$ cat src/rtl/morse_pkg.sv
// Shared definitions for the Morse receive sequencer.
// Holds the FSM state encoding, error codes, pattern width and the ASCII
// values the external decoder uses for word space and end of work.
package morse_pkg;

  localparam int unsigned MORSE_W = 24;
  localparam int unsigned CHAR_W  = 8;

  localparam logic [CHAR_W-1:0] ASCII_SPACE = 8'h20;
  localparam logic [CHAR_W-1:0] ASCII_EOW   = 8'hFF;

  typedef enum logic [1:0] {
    ERR_NONE    = 2'b00,
    ERR_BADCODE = 2'b01,
    ERR_OVF     = 2'b10,
    ERR_LONG    = 2'b11
  } err_e;

  typedef enum logic [2:0] {
    StIdle,
    StCollect,
    StDiscard,
    StLoad,
    StWait,
    StCapture,
    StGap
  } state_e;

endpackage

$ cat src/rtl/morse_char_fifo.sv
// Character queue between the sequencer and the consumer.
// Ports:
//   clk, en    - clock and asynchronous active-low reset
//   push/wdata - write side; a push while full is accepted only with a pop
//   pop/rdata  - read side; rdata is the head entry, 0 when empty
//   full/empty - occupancy flags from registered pointers
module morse_char_fifo
  import morse_pkg::*;
#(
  parameter int unsigned DEPTH = 4
) (
  input  logic              clk,
  input  logic              en,
  input  logic              push,
  input  logic              pop,
  input  logic [CHAR_W-1:0] wdata,
  output logic [CHAR_W-1:0] rdata,
  output logic              full,
  output logic              empty
);

  localparam int unsigned AW = $clog2(DEPTH);

  logic [CHAR_W-1:0] mem_q [DEPTH];
  logic [AW:0]       wr_q, rd_q;
  logic              do_push, do_pop;

  // Extra pointer bit distinguishes full from empty.
  assign empty   = (wr_q == rd_q);
  assign full    = (wr_q[AW] != rd_q[AW]) && (wr_q[AW-1:0] == rd_q[AW-1:0]);
  assign do_pop  = pop & ~empty;
  assign do_push = push & (~full | do_pop);
  assign rdata   = empty ? '0 : mem_q[rd_q[AW-1:0]];

  always_ff @(posedge clk or negedge en) begin
    if (!en) begin
      wr_q <= '0;
      rd_q <= '0;
    end else begin
      if (do_push) wr_q <= wr_q + (AW+1)'(1);
      if (do_pop)  rd_q <= rd_q + (AW+1)'(1);
    end
  end

  // Storage needs no reset: rdata is gated by empty.
  always_ff @(posedge clk) begin
    if (do_push) mem_q[wr_q[AW-1:0]] <= wdata;
  end

endmodule

$ cat src/rtl/morse_rx_ctrl.sv
// Receive-side sequencer for the Morse symbol decoder.
// Samples the key line mid-unit, assembles each character's unit pattern,
// hands it to the external decoder and queues the ASCII result.
// Ports:
//   clk, en          - clock and asynchronous active-low reset (also decoder reset)
//   key_i            - raw asynchronous key line, 1 = tone
//   dec_en_o         - decoder reset, equals en
//   dec_x_o, dec_y_i - pattern to / result from the decoder
//   char_o, valid_o, ready_i - output queue head, valid/ready handshake
//   err_o            - one-cycle error pulse (err_e)
module morse_rx_ctrl
  import morse_pkg::*;
#(
  parameter int unsigned UNIT_CYCLES = 50000,
  parameter int unsigned FIFO_DEPTH  = 4
) (
  input  logic               clk,
  input  logic               en,
  input  logic               key_i,
  output logic               dec_en_o,
  output logic [MORSE_W-1:0] dec_x_o,
  input  logic [CHAR_W-1:0]  dec_y_i,
  output logic [CHAR_W-1:0]  char_o,
  output logic               valid_o,
  input  logic               ready_i,
  output logic [1:0]         err_o
);

  localparam int unsigned   CntW   = $clog2(UNIT_CYCLES);
  localparam logic [CntW-1:0] CntMax = CntW'(UNIT_CYCLES - 1);
  localparam logic [CntW-1:0] CntMid = CntW'(UNIT_CYCLES / 2);
  localparam logic [4:0]    LenMax = 5'(MORSE_W);

  logic               key_meta_q, key_s_q, key_prev_q, key_rise;
  logic [CntW-1:0]    cnt_q;
  logic               tick;
  logic [MORSE_W-1:0] sh_q, code_q, dec_x_q;
  logic [4:0]         len_q;
  logic [2:0]         zr_q, zr_next;
  state_e             state_q, state_d;
  err_e               err_d, err_q;
  logic               push, pop, full, empty;

  assign key_rise = key_s_q & ~key_prev_q;
  assign tick     = (cnt_q == CntMid);
  assign zr_next  = key_s_q ? 3'd0 : ((zr_q == 3'd7) ? 3'd7 : zr_q + 3'd1);

  assign dec_en_o = en;
  assign dec_x_o  = dec_x_q;
  assign err_o    = err_q;
  assign valid_o  = ~empty;
  assign pop      = valid_o & ready_i;

  // State register
  always_ff @(posedge clk or negedge en) begin
    if (!en) state_q <= StIdle;
    else     state_q <= state_d;
  end

  // Next-state logic
  always_comb begin
    state_d = state_q;
    unique case (state_q)
      StIdle:    if (key_rise) state_d = StCollect;
      StCollect: begin
        if (zr_q == 3'd3)         state_d = StLoad;
        else if (len_q == LenMax) state_d = StDiscard;
      end
      StDiscard: if (zr_q == 3'd3) state_d = StIdle;
      StLoad:    state_d = StWait;
      StWait:    state_d = StCapture;
      // Only a successfully decoded character arms the word-space gap.
      StCapture: state_d = ((code_q != '0) && (dec_y_i != '0)) ? StGap : StIdle;
      StGap: begin
        if (key_rise)          state_d = StCollect;
        else if (zr_q == 3'd7) state_d = StLoad;
      end
      default:   state_d = StIdle;
    endcase
  end

  // Outputs: queue push and error classification
  always_comb begin
    push  = 1'b0;
    err_d = ERR_NONE;
    unique case (state_q)
      StCollect: if (zr_q != 3'd3 && len_q == LenMax) err_d = ERR_LONG;
      StCapture: begin
        if (dec_y_i == '0 && code_q != '0) err_d = ERR_BADCODE;
        else if (full && !pop)             err_d = ERR_OVF;  // pop frees a slot first
        else                               push  = 1'b1;
      end
      default: ;
    endcase
  end

  always_ff @(posedge clk or negedge en) begin
    if (!en) begin
      key_meta_q <= 1'b0;
      key_s_q    <= 1'b0;
      key_prev_q <= 1'b0;
      cnt_q      <= '0;
      sh_q       <= '0;
      len_q      <= '0;
      zr_q       <= '0;
      code_q     <= '0;
      dec_x_q    <= '0;
      err_q      <= ERR_NONE;
    end else begin
      key_meta_q <= key_i;
      key_s_q    <= key_meta_q;
      key_prev_q <= key_s_q;
      err_q      <= err_d;

      // Realign the unit grid to the first tone edge of a character.
      if (key_rise && (state_q == StIdle || state_q == StGap)) cnt_q <= '0;
      else if (cnt_q == CntMax)                                cnt_q <= '0;
      else                                                     cnt_q <= cnt_q + CntW'(1);

      unique case (state_q)
        StIdle: begin
          sh_q  <= '0;
          len_q <= '0;
          zr_q  <= '0;
        end
        StCollect, StDiscard: begin
          if (tick) begin
            sh_q  <= {sh_q[MORSE_W-2:0], key_s_q};
            len_q <= len_q + 5'd1;
            zr_q  <= zr_next;
          end
        end
        StCapture: begin
          if (state_d == StGap) begin
            sh_q  <= '0;
            len_q <= '0;
          end
        end
        StGap: begin
          if (key_rise) begin
            sh_q  <= '0;
            len_q <= '0;
            zr_q  <= '0;
          end else if (tick) begin
            zr_q <= zr_next;
          end
        end
        default: ;
      endcase

      // sh>>2 drops two of the three trailing zeros; the gap path sends word space.
      if (state_q == StCollect && state_d == StLoad) code_q <= sh_q >> 2;
      else if (state_q == StGap && state_d == StLoad) code_q <= '0;

      if (state_q == StLoad) dec_x_q <= code_q;
    end
  end

  morse_char_fifo #(
    .DEPTH (FIFO_DEPTH)
  ) u_fifo (
    .clk   (clk),
    .en    (en),
    .push  (push),
    .pop   (pop),
    .wdata (dec_y_i),
    .rdata (char_o),
    .full  (full),
    .empty (empty)
  );

endmodule

$ cat config.mk
export PLATFORM = asap7
export DESIGN_NAME = morse_rx_ctrl
export DESIGN_NICKNAME = d
export VERILOG_FILES = /design/src/rtl/morse_pkg.sv /design/src/rtl/morse_char_fifo.sv /design/src/rtl/morse_rx_ctrl.sv
export SDC_FILE = /design/constraint.sdc
export NUM_CORES = 1
export LEC_CHECK = 0
export BUFFER_PORTS_ARGS = -buffer_cell BUFx2_ASAP7_75t_R
export CAP_MARGIN = 5
export CORE_MARGIN = 0.5
export CORE_UTILIZATION = 45
export CORNER = TC
export CTS_CLUSTER_SIZE = 16
export DETAILED_ROUTE_END_ITERATION = 6
export MAX_ROUTING_LAYER = M5
export PLACE_DENSITY_LB_ADDON = 0.15
export SYNTH_ARGS = -nofsm -noshare
export SYNTH_HDL_FRONTEND = slang
export SYNTH_HIERARCHICAL = 1
export SYNTH_MINIMUM_KEEP_SIZE = 0
export SYNTH_SLANG_ARGS = --single-unit
$ cat constraint.sdc
# times in ps, capacitances in fF
create_clock -name clk -period 455 [get_ports clk]
set_clock_uncertainty 15 [all_clocks]
set_input_delay 91 -clock clk [delete_from_list [all_inputs] [get_ports clk]]
set_output_delay 91 -clock clk [all_outputs]
set_load 2 [all_outputs]
; ---- Word level (Yosys, flattened, before mapping)
; Memory sizes are Yosys's and may differ from the RTL's.
; Index checks and enable logic that the tools add are counted.
[word_totals]
word_cells = 101
mem_bits_rw = 32
reg_bits = 110
memories = 1
[mem_list]
columns = name, depth, width, read_ports, rd_ports_with_merged_regs, wr, line
row1 = u_fifo.mem_q, 4, 8, 1, 0, 1, morse_char_fifo.sv:24  ; logic [CHAR_W-1:0] mem_q [DEPTH];
[op_classes]
bitwise = 8
mux = 35
eq_ne = 20
n_addsub = 5
n_reduce_logical = 19
[ops]
columns = cell, n
row1 = $mux 24, 5
row2 = $pmux 24 s4, 1
row3 = $mux 3, 11
row4 = $mux 16, 2
row5 = $reduce_bool 24->1, 1
row6 = $pmux 3 s7, 1
row7 = $pmux 5 s4, 1
row8 = $add 16x1->16 const B, 1
row9 = $eq 16x15->1 const B, 1
row10 = $eq 16x16->1 const B, 1
row11 = $eq 3x3->1 const B, 5
row12 = $mux 5, 3
row13 = $eq 3x2->1 const B, 4
row14 = $add 3x1->3 const B, 3
row15 = $pmux 3 s3, 1
row16 = $logic_and 1x1->1, 8
row17 = $logic_not 8->1, 1
row18 = $mux 8, 1
row19 = $reduce_bool 8->1, 1
row20 = $mux 2, 3
row21 = $ne 2x2->1 const B, 3
row22 = $add 5x1->5 const B, 1
row23 = $eq 5x5->1 const B, 1
row24 = $mux 1, 5
row25 = 17 further kinds, 22

; ---- Logic depth before layout (Yosys ltp)
; Gate-level depths: netlist (run 1).
[logic_depth]
depth_word = 11
mapped_depth = 13
depth_no_buf = 10

; ---- By module
; Netlist (run 1), hierarchy kept.
[by_module_without_submodules]
columns = module, n_inst, seq_area_each_um2, area_each_um2, cells_per_inst
row1 = morse_rx_ctrl, 1, 37.908, 70.232, 451
row2 = morse_char_fifo, 1, 11.606, 29.000, 228

; ---- Worst setup path after synthesis (run 1)
; No wires, ideal clock.
[synth_path]
kind = reg2reg
from = register u_fifo.rd_q[1]
to = register u_fifo.wr_q[2]
stages_incl_launch_ff = 14
path_buffers = 3
setup_time_ps = 18.9
period_less_slack_ps = 419.0
arrival_ps = 385.1
setup_slack_ps = 36.0
required_time_ps = 421.1
path_cell_list = DFFASRHQNx1 -> BUFx6f -> XOR2x1 -> OR3x1 -> BUFx2 -> INVx1 -> INVx1 -> AND2x2 -> OA211x2 -> INVx1 -> OR3x1 -> BUFx2 -> NOR2x2 -> XNOR2x2
[synth_via]
elab_chain_cells = 9
[synth_rtl]
columns = element, line
row1 = start: declaration, morse_char_fifo.sv:25  ; logic [AW:0] wr_q, rd_q;
row2 = start signal: assignment, morse_char_fifo.sv:41  ; if (do_pop) rd_q <= rd_q + (AW+1)'(1);
row3 = $eq 3x3->1, morse_char_fifo.sv:29  ; assign empty = (wr_q == rd_q);
row4 = named net empty, morse_rx_ctrl.sv:42  ; logic push, pop, full, empty;
row5 = $not 1->1, morse_rx_ctrl.sv:51  ; assign valid_o = ~empty;
row6 = named net valid_o, morse_rx_ctrl.sv:24  ; output logic valid_o,
row7 = $and 1x1->1, morse_rx_ctrl.sv:52  ; assign pop = valid_o & ready_i;
row8 = named net pop, morse_rx_ctrl.sv:42
row9 = $logic_not 1->1, morse_rx_ctrl.sv:90  ; else if (full && !pop) err_d = ERR_OVF;
row10 = $logic_and 1x1->1, morse_rx_ctrl.sv:90
row11 = $mux 1, morse_rx_ctrl.sv:90
row12 = $mux 1, morse_rx_ctrl.sv:89  ; if (dec_y_i == '0 && code_q != '0) err_d = ERR_BADCODE;
row13 = $mux 1, morse_rx_ctrl.sv:86  ; unique case (state_q)
row14 = named net push, morse_rx_ctrl.sv:42
row15 = $and 1x1->1, morse_char_fifo.sv:32  ; assign do_push = push & (~full | do_pop);
row16 = end signal: assignment, morse_char_fifo.sv:40  ; if (do_push) wr_q <= wr_q + (AW+1)'(1);
row17 = end: declaration, morse_char_fifo.sv:25
; The timed path passes the listed nets, and every way through them passes these cells.
; A chain may end at the register's enable or synchronous reset.

; ---- Worst setup path in the final report (run 1)
[layout_path]
from = register u_fifo.rd_q[1]
to = output port char_o[6]
[layout_via]
elab_chain_cells = 2
[layout_rtl]
columns = element, line
row1 = $mem_v2 4x8 or $eq 3x3->1 (tied branches), -
row2 = $mux 8 *, morse_char_fifo.sv:33  ; assign rdata = empty ? '0 : mem_q[rd_q[AW-1:0]];
row3 = end: declaration, morse_rx_ctrl.sv:23  ; output logic [CHAR_W-1:0] char_o,
; Every way passes the cells marked *; elsewhere a longest branch is shown, timed or not.

==> metrics, run 1 <==
Final Setup Violations=0; total power=0.00172 W; Slew headroom=0.313; layout cell share with drive strength beyond 1=0.250; CP Capture Type=output pin; die area=251 um^2; Initial Util=0.460; worst-path fanout max=34; Rows=54; TritonCTS clock tree=done; width of the die=15.8 um; Worst Path Buf+Inv=2; Die Y=15.8 um; crit start category=flop; H-tree depth=4; # IOs=48; Synth cell types=40; root buffer cell=BUFx4; final worst path period share=0.955; final wirelength=1690 um; Worst-Margin Slew=220 ps; largest net degree at the start of global routing=107; CTS clk-pin slew, worst paths=15 ps; All-Layer GR Usage=0.112; CTS Buffer Depth=2; CP Data Arrival Time=329 ps; FMAX=2300 MHz; Setup TNS Final=0 ps; Synth Register Bits=138; number of buffers created by CTS=17; CP Cell Sequence=BUFx3 > NAND2x1 > OA211x2 > OA21x2 > BUFx2; Crit path max-delay family=buffers and inverters; Final Hold Fails=0; Nets=828; hpwl dp=1150 um; max-slew violation count=0; crit path kind=reg2out; first-pass GRT wire length=2780 um; core area=216 um^2; status=finished clean; RSZ-0062 raised after global routing=false; Post-CTS Setup Inserts=0; power density cells=15300 nW/um^2; worst min path class=in2reg; clock sinks=138; Final Non-Filler Cells=937; cell area after synthesis=99.2 um^2; CP max-delay cell=DFFASRHQNx1; vias per cell=6.83; Final Critical Period=435 ps; antenna cells=0; Pleak=78.2 nW; Synth Instances=679; Post-Syn Area per Cell=0.146 um^2; fraction of registers with async set/reset=0.768; Finished Core Util=0.521; area delta synth->final=13.2%; DRC=0; Post-DRT Antenna Nets=0; first drt pass iteration count=4; vias in the first global route=5845; ys flop type=DFFASRHQNx1; initial drt markers=166; drt wl/cell=1.80 um; post-CTS sizing=0; GPL Wtd Cong=0.592; Max stage delay on crit path=70 ps; Via Count=6400; Worst Path Required=349 ps; grt ovf=0; synth warn=33; Clk Latency, worst-skew pair=83 ps; IO buf count=45; maximum vdd drop=4.33 mV; max-cap violations=0; Placed Cells=904; sequential share of the synthesized area=0.499
## synthesized netlist by cell type (2+ instances only)
cell	instances	area, um^2
AND4x1	5	0.510
OAI22x1	22	3.21
AND3x1	50	4.37
BUFx12f	2	0.525
BUFx2	36	2.62
OR5x1	5	0.583
OA21x2	44	4.49
OR3x1	70	6.12
AO21x2	20	2.04
DFFASRHQNx1	106	40.2
AOI21x1	7	0.816
XOR2x2	4	0.642
NAND2x2	3	0.437
OAI21x1	30	3.50
AO21x1	10	0.875
DFFHQNx1	32	9.33
TIEHIx1	2	0.0875
XNOR2x2	6	0.962
OR4x1	11	1.12
BUFx3	4	0.350
NAND2x1	59	5.16
OR2x2	8	0.700
NAND3x1	2	0.321
OA211x2	19	2.22
NOR2x1	8	0.700
INVx1	85	3.72
AND2x2	9	0.787
AND5x1	2	0.233
AO32x1	4	0.467
BUFx6f	4	0.583
## routing by layer
layer	global-route usage	up-vias	wire, um
M4	0.0194	37	116
M5	0.0226	0	34
M3	0.164	284	822
M6	-	0	0
M1	-	2469	-
M7	-	-	0
M2	0.217	3610	712
## through the flow
| stage | setup slack [ps] | hold slack [ps] | area [um^2] |
|---|---|---|---|
| 6_report | 20.5 | 10.9 | 112 |
| 5_1_grt | 8.47 | 5.80 | 112 |
| 4_1_cts | 23.0 | 8.47 | 112 |
| 3_5_place_dp | 45.1 | 32.4 | 107 |
| 3_3_place_gp | 52.9 | 32.2 | 107 |
| 2_1_floorplan | 36.0 | 31.6 | 104 |
## worst register-to-register path: cells and delay by family (launching register included)
kind / cells / stage delay, ps
AND/OR/NAND/NOR: 4 / 144
flip-flops: 1 / 83
XOR/XNOR: 2 / 79
AO/OA/AOI/OAI: 1 / 42
buffers and inverters: 3 / 36
## logic make-up after synthesis
| family | after synthesis | share of synthesized area |
|---|---|---|
| AO/OA/AOI/OAI | 160 | 0.185 |
| XOR/XNOR | 12 | 0.0197 |
| buffers and inverters | 131 | 0.0786 |
| flip-flops | 138 | 0.499 |
| other | 3 | 0.00132 |
| AND/OR/NAND/NOR | 235 | 0.216 |
## path summary, 6_finish.rpt
check                                      startpoint                         end  slack (ps)  cells after the start
setup / recovery           u_fifo/rd_q[1]$_DFFE_PN0P_                   char_o[6]          20                      5
hold / removal                                  key_i        key_meta_q$_DFF_PN0_          11                      2
setup reg to reg           u_fifo/wr_q[0]$_DFFE_PN0P_  u_fifo/wr_q[2]$_DFFE_PN0P_          40                     10
hold reg to reg                  key_meta_q$_DFF_PN0_           key_s_q$_DFF_PN0_          32                      1
max in group asynchronous                          en          err_o[0]$_DFF_PN0_         327                      2
min in group asynchronous                          en     dec_x_o[19]$_DFFE_PN0P_          19                      2
## flip-flops by register name, indices dropped and copies added, names as in the netlist
| register | flops |
|---|---|
| state_q | 3 |
| cnt_q | 16 |
| key_meta_q | 1 |
| err_o | 2 |
| sh_q | 24 |
| dec_x_o | 22 |
| key_s_q | 1 |
| u_fifo/wr_q | 3 |
| u_fifo/mem_q | 32 |
| u_fifo/rd_q | 3 |
| len_q | 5 |
| code_q | 22 |
| key_prev_q | 1 |
| zr_q | 3 |
## report_power, final
group | total [W] | internal, W | switching (W)
Combinational | 0.000790 | 0.000349 | 0.000442
Clock | 0.000335 | 0.000181 | 0.000155
Sequential | 0.000591 | 0.000495 | 0.0000952
Total | 0.00172 | 0.00102 | 0.000692
## what timing repair did
action / 4_1_cts / 5_1_grt
endpoints found under the hold margin: 1 / 0
hold buffers: 1 / 0
setup endpoints to repair: 0 / 0
## final cells by class
class                   instances  area (um^2)
fillers                      1105          103
flip-flops and latches        138         49.5
clock inverters                12         1.12
tie cells                     108         4.72
repair buffers                 59         4.56
clock buffers                  20         3.72
multi-input cells             407         41.8
well taps                     108         3.15
inverters                      85         3.72
## cells in the final DEF (no fill, tap or decap), types with 30 or more instances in the layout
master	n
INVx1	85
NAND2x1	59
DFFASRHQNx1	106
OAI21x1	30
DFFHQNx1	32
TIEHIx1	106
OA21x2	44
BUFx2	47
AND3x1	50
OR3x1	70
Note: power is estimated with default switching activity, not from simulation.
==> run 2: changes to the inputs <==
--- a/config.mk
+++ b/config.mk
@@ -7,6 +7,8 @@
 export LEC_CHECK = 0
 export BUFFER_PORTS_ARGS = -buffer_cell BUFx2_ASAP7_75t_R
 export CAP_MARGIN = 5
+export CELL_PAD_IN_SITES_DETAIL_PLACEMENT = 1
+export CELL_PAD_IN_SITES_GLOBAL_PLACEMENT = 1
 export CORE_MARGIN = 0.5
 export CORE_UTILIZATION = 45
 export CORNER = TC
==> run 2 against run 1 <==
Net effect: maximum frequency rose by 0.22%; largest power group unchanged; highest routed layer unchanged; sequential cell count stayed put; critical path depth unchanged; critical endpoint unchanged.
==> metrics, run 2 (same netlist as run 1, synthesis figures left out) <==
max-slew violation count=0 (unchanged); Final Setup Violations=0 (unchanged); drt wl/cell=1.88 um (was 1.80 um); Finished Core Util=0.523 (was 0.521); Via Count=6301 (was 6400); hold_buf cts=1 (unchanged); hold path cells=2 (unchanged); Max stage delay on crit path=70 ps (about the same); Setup TNS Final=0 ps (unchanged); CTS clk-pin slew, worst paths=15 ps (about the same); Final Hold Fails=0 (unchanged); antenna cells=0 (unchanged); vias per cell=6.73 (was 6.83); CP Cell Sequence=BUFx3 > NAND2x1 > OA211x2 > OA21x2 > BUFx2 (unchanged); Clk Latency, worst-skew pair=84 ps (was 83 ps); # IOs=48 (unchanged); die area=251 um^2 (unchanged); most frequent cells in the layout=106 x DFFASRHQNx1, 106 x TIEHIx1, 85 x INVx1, 70 x OR3x1, 59 x NAND2x1 (unchanged); All-Layer GR Usage=0.118 (was 0.112); power density cells=15500 nW/um^2 (was 15300 nW/um^2); Worst Reg-to-Reg Cells=10 (unchanged); initial drt markers=145 (was 166); largest net degree at the start of global routing=107 (unchanged); Post-CTS Setup Inserts=0 (unchanged); root buffer cell=BUFx4 (unchanged); IO buf count=45 (unchanged); first-pass GRT wire length=2910 um (was 2780 um); status=finished clean (unchanged); GPL Wtd Cong=0.561 (was 0.592); number of buffers created by CTS=17 (unchanged); CP max-delay cell=DFFASRHQNx1 (unchanged); final wirelength=1760 um (was 1690 um); grt ovf=0 (unchanged); Post-DRT Antenna Nets=0 (unchanged); fin worst setup slack=21.4 ps (was 20.5 ps); RSZ-0062 raised after global routing=false (unchanged); H-tree depth=4 (unchanged); vias in the first global route=6171 (was 5845); final worst path period share=0.953 (was 0.955); total power=0.00175 W (was 0.00172 W); clock sinks=138 (unchanged); Worst Path Required=349 ps (about the same); first drt pass iteration count=3 (was 4); CTS Buffer Depth=2 (unchanged); core area=216 um^2 (unchanged); worst min path class=in2reg (unchanged); FMAX=2310 MHz (was 2300 MHz); Final Critical Period=434 ps (was 435 ps); CP Capture Type=output pin (unchanged); Die Y=15.8 um (unchanged); Pleak=79.3 nW (was 78.2 nW); max-cap violations=0 (unchanged); max reg flops=32 (unchanged); Worst-Margin Slew=233 ps (was 220 ps); hpwl dp=1230 um (was 1150 um); width of the die=15.8 um (unchanged); CP Depth=5 (unchanged); area delta synth->final=13.7% (was 13.2%); Initial Util=0.460 (unchanged); Worst Path Buf+Inv=2 (unchanged); crit start category=flop (unchanged); maximum vdd drop=4.20 mV (was 4.33 mV); layout cell share with drive strength beyond 1=0.249 (was 0.250); Nets=828 (unchanged); CP Data Arrival Time=328 ps (was 329 ps); crit path kind=reg2out (unchanged); DRC=0 (unchanged); Slew headroom=0.273 (was 0.313); worst-path fanout max=34 (unchanged); TritonCTS clock tree=done (unchanged); Rows=54 (unchanged); post-CTS sizing=0 (unchanged); pre-CTS setup slack=41.2 ps (was 45.1 ps); Crit path max-delay family=buffers and inverters (unchanged)
## run 2: cell type report
cell class | count | area, um^2
Clock inverter | 6 | 0.612
Sequential cell | 138 | 49.5
Tap cell | 108 | 3.15
Fill cell | 1408 | 103
Timing Repair Buffer | 59 | 4.62
Inverter | 85 | 3.72
Multi-Input combinational cell | 407 | 41.8
Clock buffer | 25 | 4.68
Tie cell | 108 | 4.72
## run 2: report_power, final
group          leakage (nW)  internal, W  switching [W]
Clock                  7.64     0.000217       0.000145
Combinational          47.8     0.000349       0.000444
Sequential             23.9     0.000496      0.0000946
Total                  79.3      0.00106       0.000684
## run 2: metrics by stage
stage	cell area, um^2	hold WS, ps	cells
CTS	113	8.48	936
global placement	107	32.1	904
detailed placement	107	32.5	904
global route	113	4.69	936
finish	113	11.1	936
floorplan	104	31.6	784
## run 2: layer usage
layer,wire length (um),vias to the layer above,track usage
M1,-,2467,-
M2,700,3591,0.205
M3,925,209,0.193
M4,105,34,0.0228
M5,29,0,0.0196
M6,0,0,-
M7,0,-,-
## run 2: worst paths after layout
path,from,to,slack (ps)
max,u_fifo/rd_q[1]$_DFFE_PN0P_,char_o[6],21
min,key_i,key_meta_q$_DFF_PN0_,11
max reg2reg,u_fifo/wr_q[0]$_DFFE_PN0P_,u_fifo/wr_q[2]$_DFFE_PN0P_,29
min reg2reg,key_meta_q$_DFF_PN0_,key_s_q$_DFF_PN0_,32
max in group asynchronous,en,code_q[13]$_DFFE_PN0P_,326
min in group asynchronous,en,cnt_q[9]$_DFF_PN0_,20
==> run 3: changes to the inputs <==
--- a/config.mk
+++ b/config.mk
@@ -15,7 +15,7 @@
 export CTS_CLUSTER_SIZE = 16
 export DETAILED_ROUTE_END_ITERATION = 6
 export MAX_ROUTING_LAYER = M5
-export PLACE_DENSITY_LB_ADDON = 0.15
+export PLACE_DENSITY = 0.85
 export SYNTH_ARGS = -nofsm -noshare
 export SYNTH_HDL_FRONTEND = slang
 export SYNTH_HIERARCHICAL = 1
==> run 3 against run 2 <==
Net effect: combinational power up 2%; power down 0.26%; count of clock-buffer cells in the layout down 4; non-clock buffer count up 4; routed wire length up 0.17%; first-iteration DRC count up 23%; clock power down 5.5%; core utilization up 0.19 points; global-route usage down 0.17 points; die area unchanged; via count up 1.4%; critical path type unchanged; largest power group unchanged; highest routed layer unchanged.
==> metrics, run 3 (same netlist as run 1, synthesis figures left out) <==
CTS Buffer Depth=2 (unchanged); CTS clk-pin slew, worst paths=16 ps (was 15 ps); All-Layer GR Usage=0.116 (was 0.118); status=finished clean (unchanged); power density cells=15400 nW/um^2 (was 15500 nW/um^2); M3 wire length=866 um (was 925 um); RSZ-0062 raised after global routing=false (unchanged); Placed Cells=908 (was 904); Final Non-Filler Cells=941 (was 936); vias in the first global route=5979 (was 6171); placed cell areas=108 um^2 (was 107 um^2); TritonCTS clock tree=done (unchanged); Setup TNS Final=0 ps (unchanged); Filler Cells Inserted=1425 (was 1408); max-slew violation count=0 (unchanged); first-pass GRT wire length=2900 um (was 2910 um); first drt pass iteration count=4 (was 3); Psw=0.000697 W (was 0.000684 W); post-CTS sizing=0 (unchanged); GPL Wtd Cong=0.615 (was 0.561); Nets=832 (was 828); total power=0.00174 W (was 0.00175 W); width of the die=15.8 um (unchanged); CP Data Arrival Time=337 ps (was 328 ps); largest net degree at the start of global routing=107 (unchanged); Final Hold Fails=0 (unchanged); Final Critical Period=442 ps (was 434 ps); Post-DRT Antenna Nets=0 (unchanged); root buffer cell=BUFx4 (unchanged); M2 wire length=705 um (was 700 um); crit path kind=reg2out (unchanged); initial drt markers=179 (was 145); Worst Path Required=349 ps (about the same); vias per cell=6.79 (was 6.73); max reg flops=32 (unchanged); combinational power share=0.467 (was 0.455); antenna cells=0 (unchanged); drt wl/cell=1.87 um (was 1.88 um); Flop pwr share=0.337 (was 0.338); Pleak=78.9 nW (was 79.3 nW); area delta synth->final=14.1% (was 13.7%); FMAX=2260 MHz (was 2310 MHz); Die Y=15.8 um (unchanged); Initial Util=0.460 (unchanged); power share of the clock group=0.196 (was 0.207); final wirelength=1760 um (about the same); maximum vdd drop=4.81 mV (was 4.20 mV); worst min path class=in2reg (unchanged); Internal=0.00104 W (was 0.00106 W); H-tree depth=4 (unchanged); max-cap violations=0 (unchanged); Final Setup Violations=0 (unchanged); uppermost layer routed=M5 (unchanged); IO buf count=45 (unchanged); final worst path period share=0.973 (was 0.953); # IOs=48 (unchanged); most frequent cells in the layout=106 x DFFASRHQNx1, 106 x TIEHIx1, 85 x INVx1, 70 x OR3x1, 59 x NAND2x1 (unchanged); hpwl dp=1250 um (was 1230 um); clock sinks=138 (unchanged); worst-path fanout max=34 (unchanged); layout cell share with drive strength beyond 1=0.253 (was 0.249); Worst-Margin Slew=250 ps (was 233 ps); grt ovf=0 (unchanged); Via Count=6388 (was 6301); Clk Latency, worst-skew pair=85 ps (was 84 ps); WL M4=151 um (was 105 um); Slew headroom=0.218 (was 0.273); die area=251 um^2 (unchanged); DRC=0 (unchanged); switching share of power=0.400 (was 0.392); number of buffers created by CTS=17 (unchanged); CP Capture Type=output pin (unchanged); Final Cell Area=113 um^2 (about the same); Rows=54 (unchanged); core area=216 um^2 (unchanged); crit start category=flop (unchanged)
run 3: cell types whose count changed in the layout (fill, tap and decap cells not counted):
cell / delta
BUFx3: +4
INVx6: -2
BUFx8: -1
BUFx10: -3
INVx5: +3
INVx4: -1
INVx3: +3
CKINVDCx5p33: +2
run 3: area by class of cell:
type,instances,area [um^2],area share
Clock buffer,21,3.89,0.0344
Timing Repair Buffer,63,4.97,0.0439
Clock inverter,11,1.46,0.0129
Tie cell,108,4.72,0.0417
Multi-Input combinational cell,407,41.8,0.369
Tap cell,108,3.15,0.0278
Sequential cell,138,49.5,0.437
Inverter,85,3.72,0.0328
run 3: power groups by stage:
| stage | clock network [W] | registers (W) | logic (W) |
|---|---|---|---|
| finish | 0.000341 | 0.000587 | 0.000813 |
| global route | 0.000357 | 0.000595 | 0.000852 |
| CTS | 0.000345 | 0.000588 | 0.000817 |
| detailed placement | 0 | 0.000596 | 0.000811 |
| global placement | 0 | 0.000592 | 0.000803 |
| floorplan | 0 | 0.000579 | 0.000707 |
run 3: repair_timing:
action,in CTS,in global routing
hold buffers,1,0
hold endpoints to repair,1,0
setup buffers,0,0
run 3: path summary, 6_finish.rpt:
path | start | to | slack (ps) | depth (start not counted)
setup / recovery | u_fifo/rd_q[1]$_DFFE_PN0P_ | char_o[7] | 13 | 5
hold / removal | key_i | key_meta_q$_DFF_PN0_ | 10 | 2
setup reg to reg | code_q[17]$_DFFE_PN0P_ | u_fifo/wr_q[2]$_DFFE_PN0P_ | 47 | 9
hold reg to reg | key_meta_q$_DFF_PN0_ | key_s_q$_DFF_PN0_ | 31 | 1
max in group asynchronous | en | code_q[5]$_DFFE_PN0P_ | 317 | 2
min in group asynchronous | en | sh_q[22]$_DFFE_PN0P_ | 15 | 2
run 3: stage by stage:
stage	utilization	setup WS [ps]	hold slack [ps]
final	0.525	12.5	10.0
after detailed placement	0.500	57.0	32.6
after global routing	0.525	0.880	5.21
after CTS	0.525	16.5	8.30
after floorplan	-	36.0	31.6
after global placement	0.500	57.8	33.1
run 3: per-layer routing:
| layer | vias to the layer above | track usage |
|---|---|---|
| M2 | 3579 | 0.218 |
| M7 | - | - |
| M5 | 0 | 0.0249 |
| M4 | 44 | 0.0248 |
| M6 | 0 | - |
| M1 | 2476 | - |
| M3 | 289 | 0.172 |
run 3: critical path: stages (launching register included):
cell and delay [ps]:
DFFASRHQNx1 71, BUFx3 57, NAND2x1 16, OA211x2 41
OA21x2 26, BUFx2 22
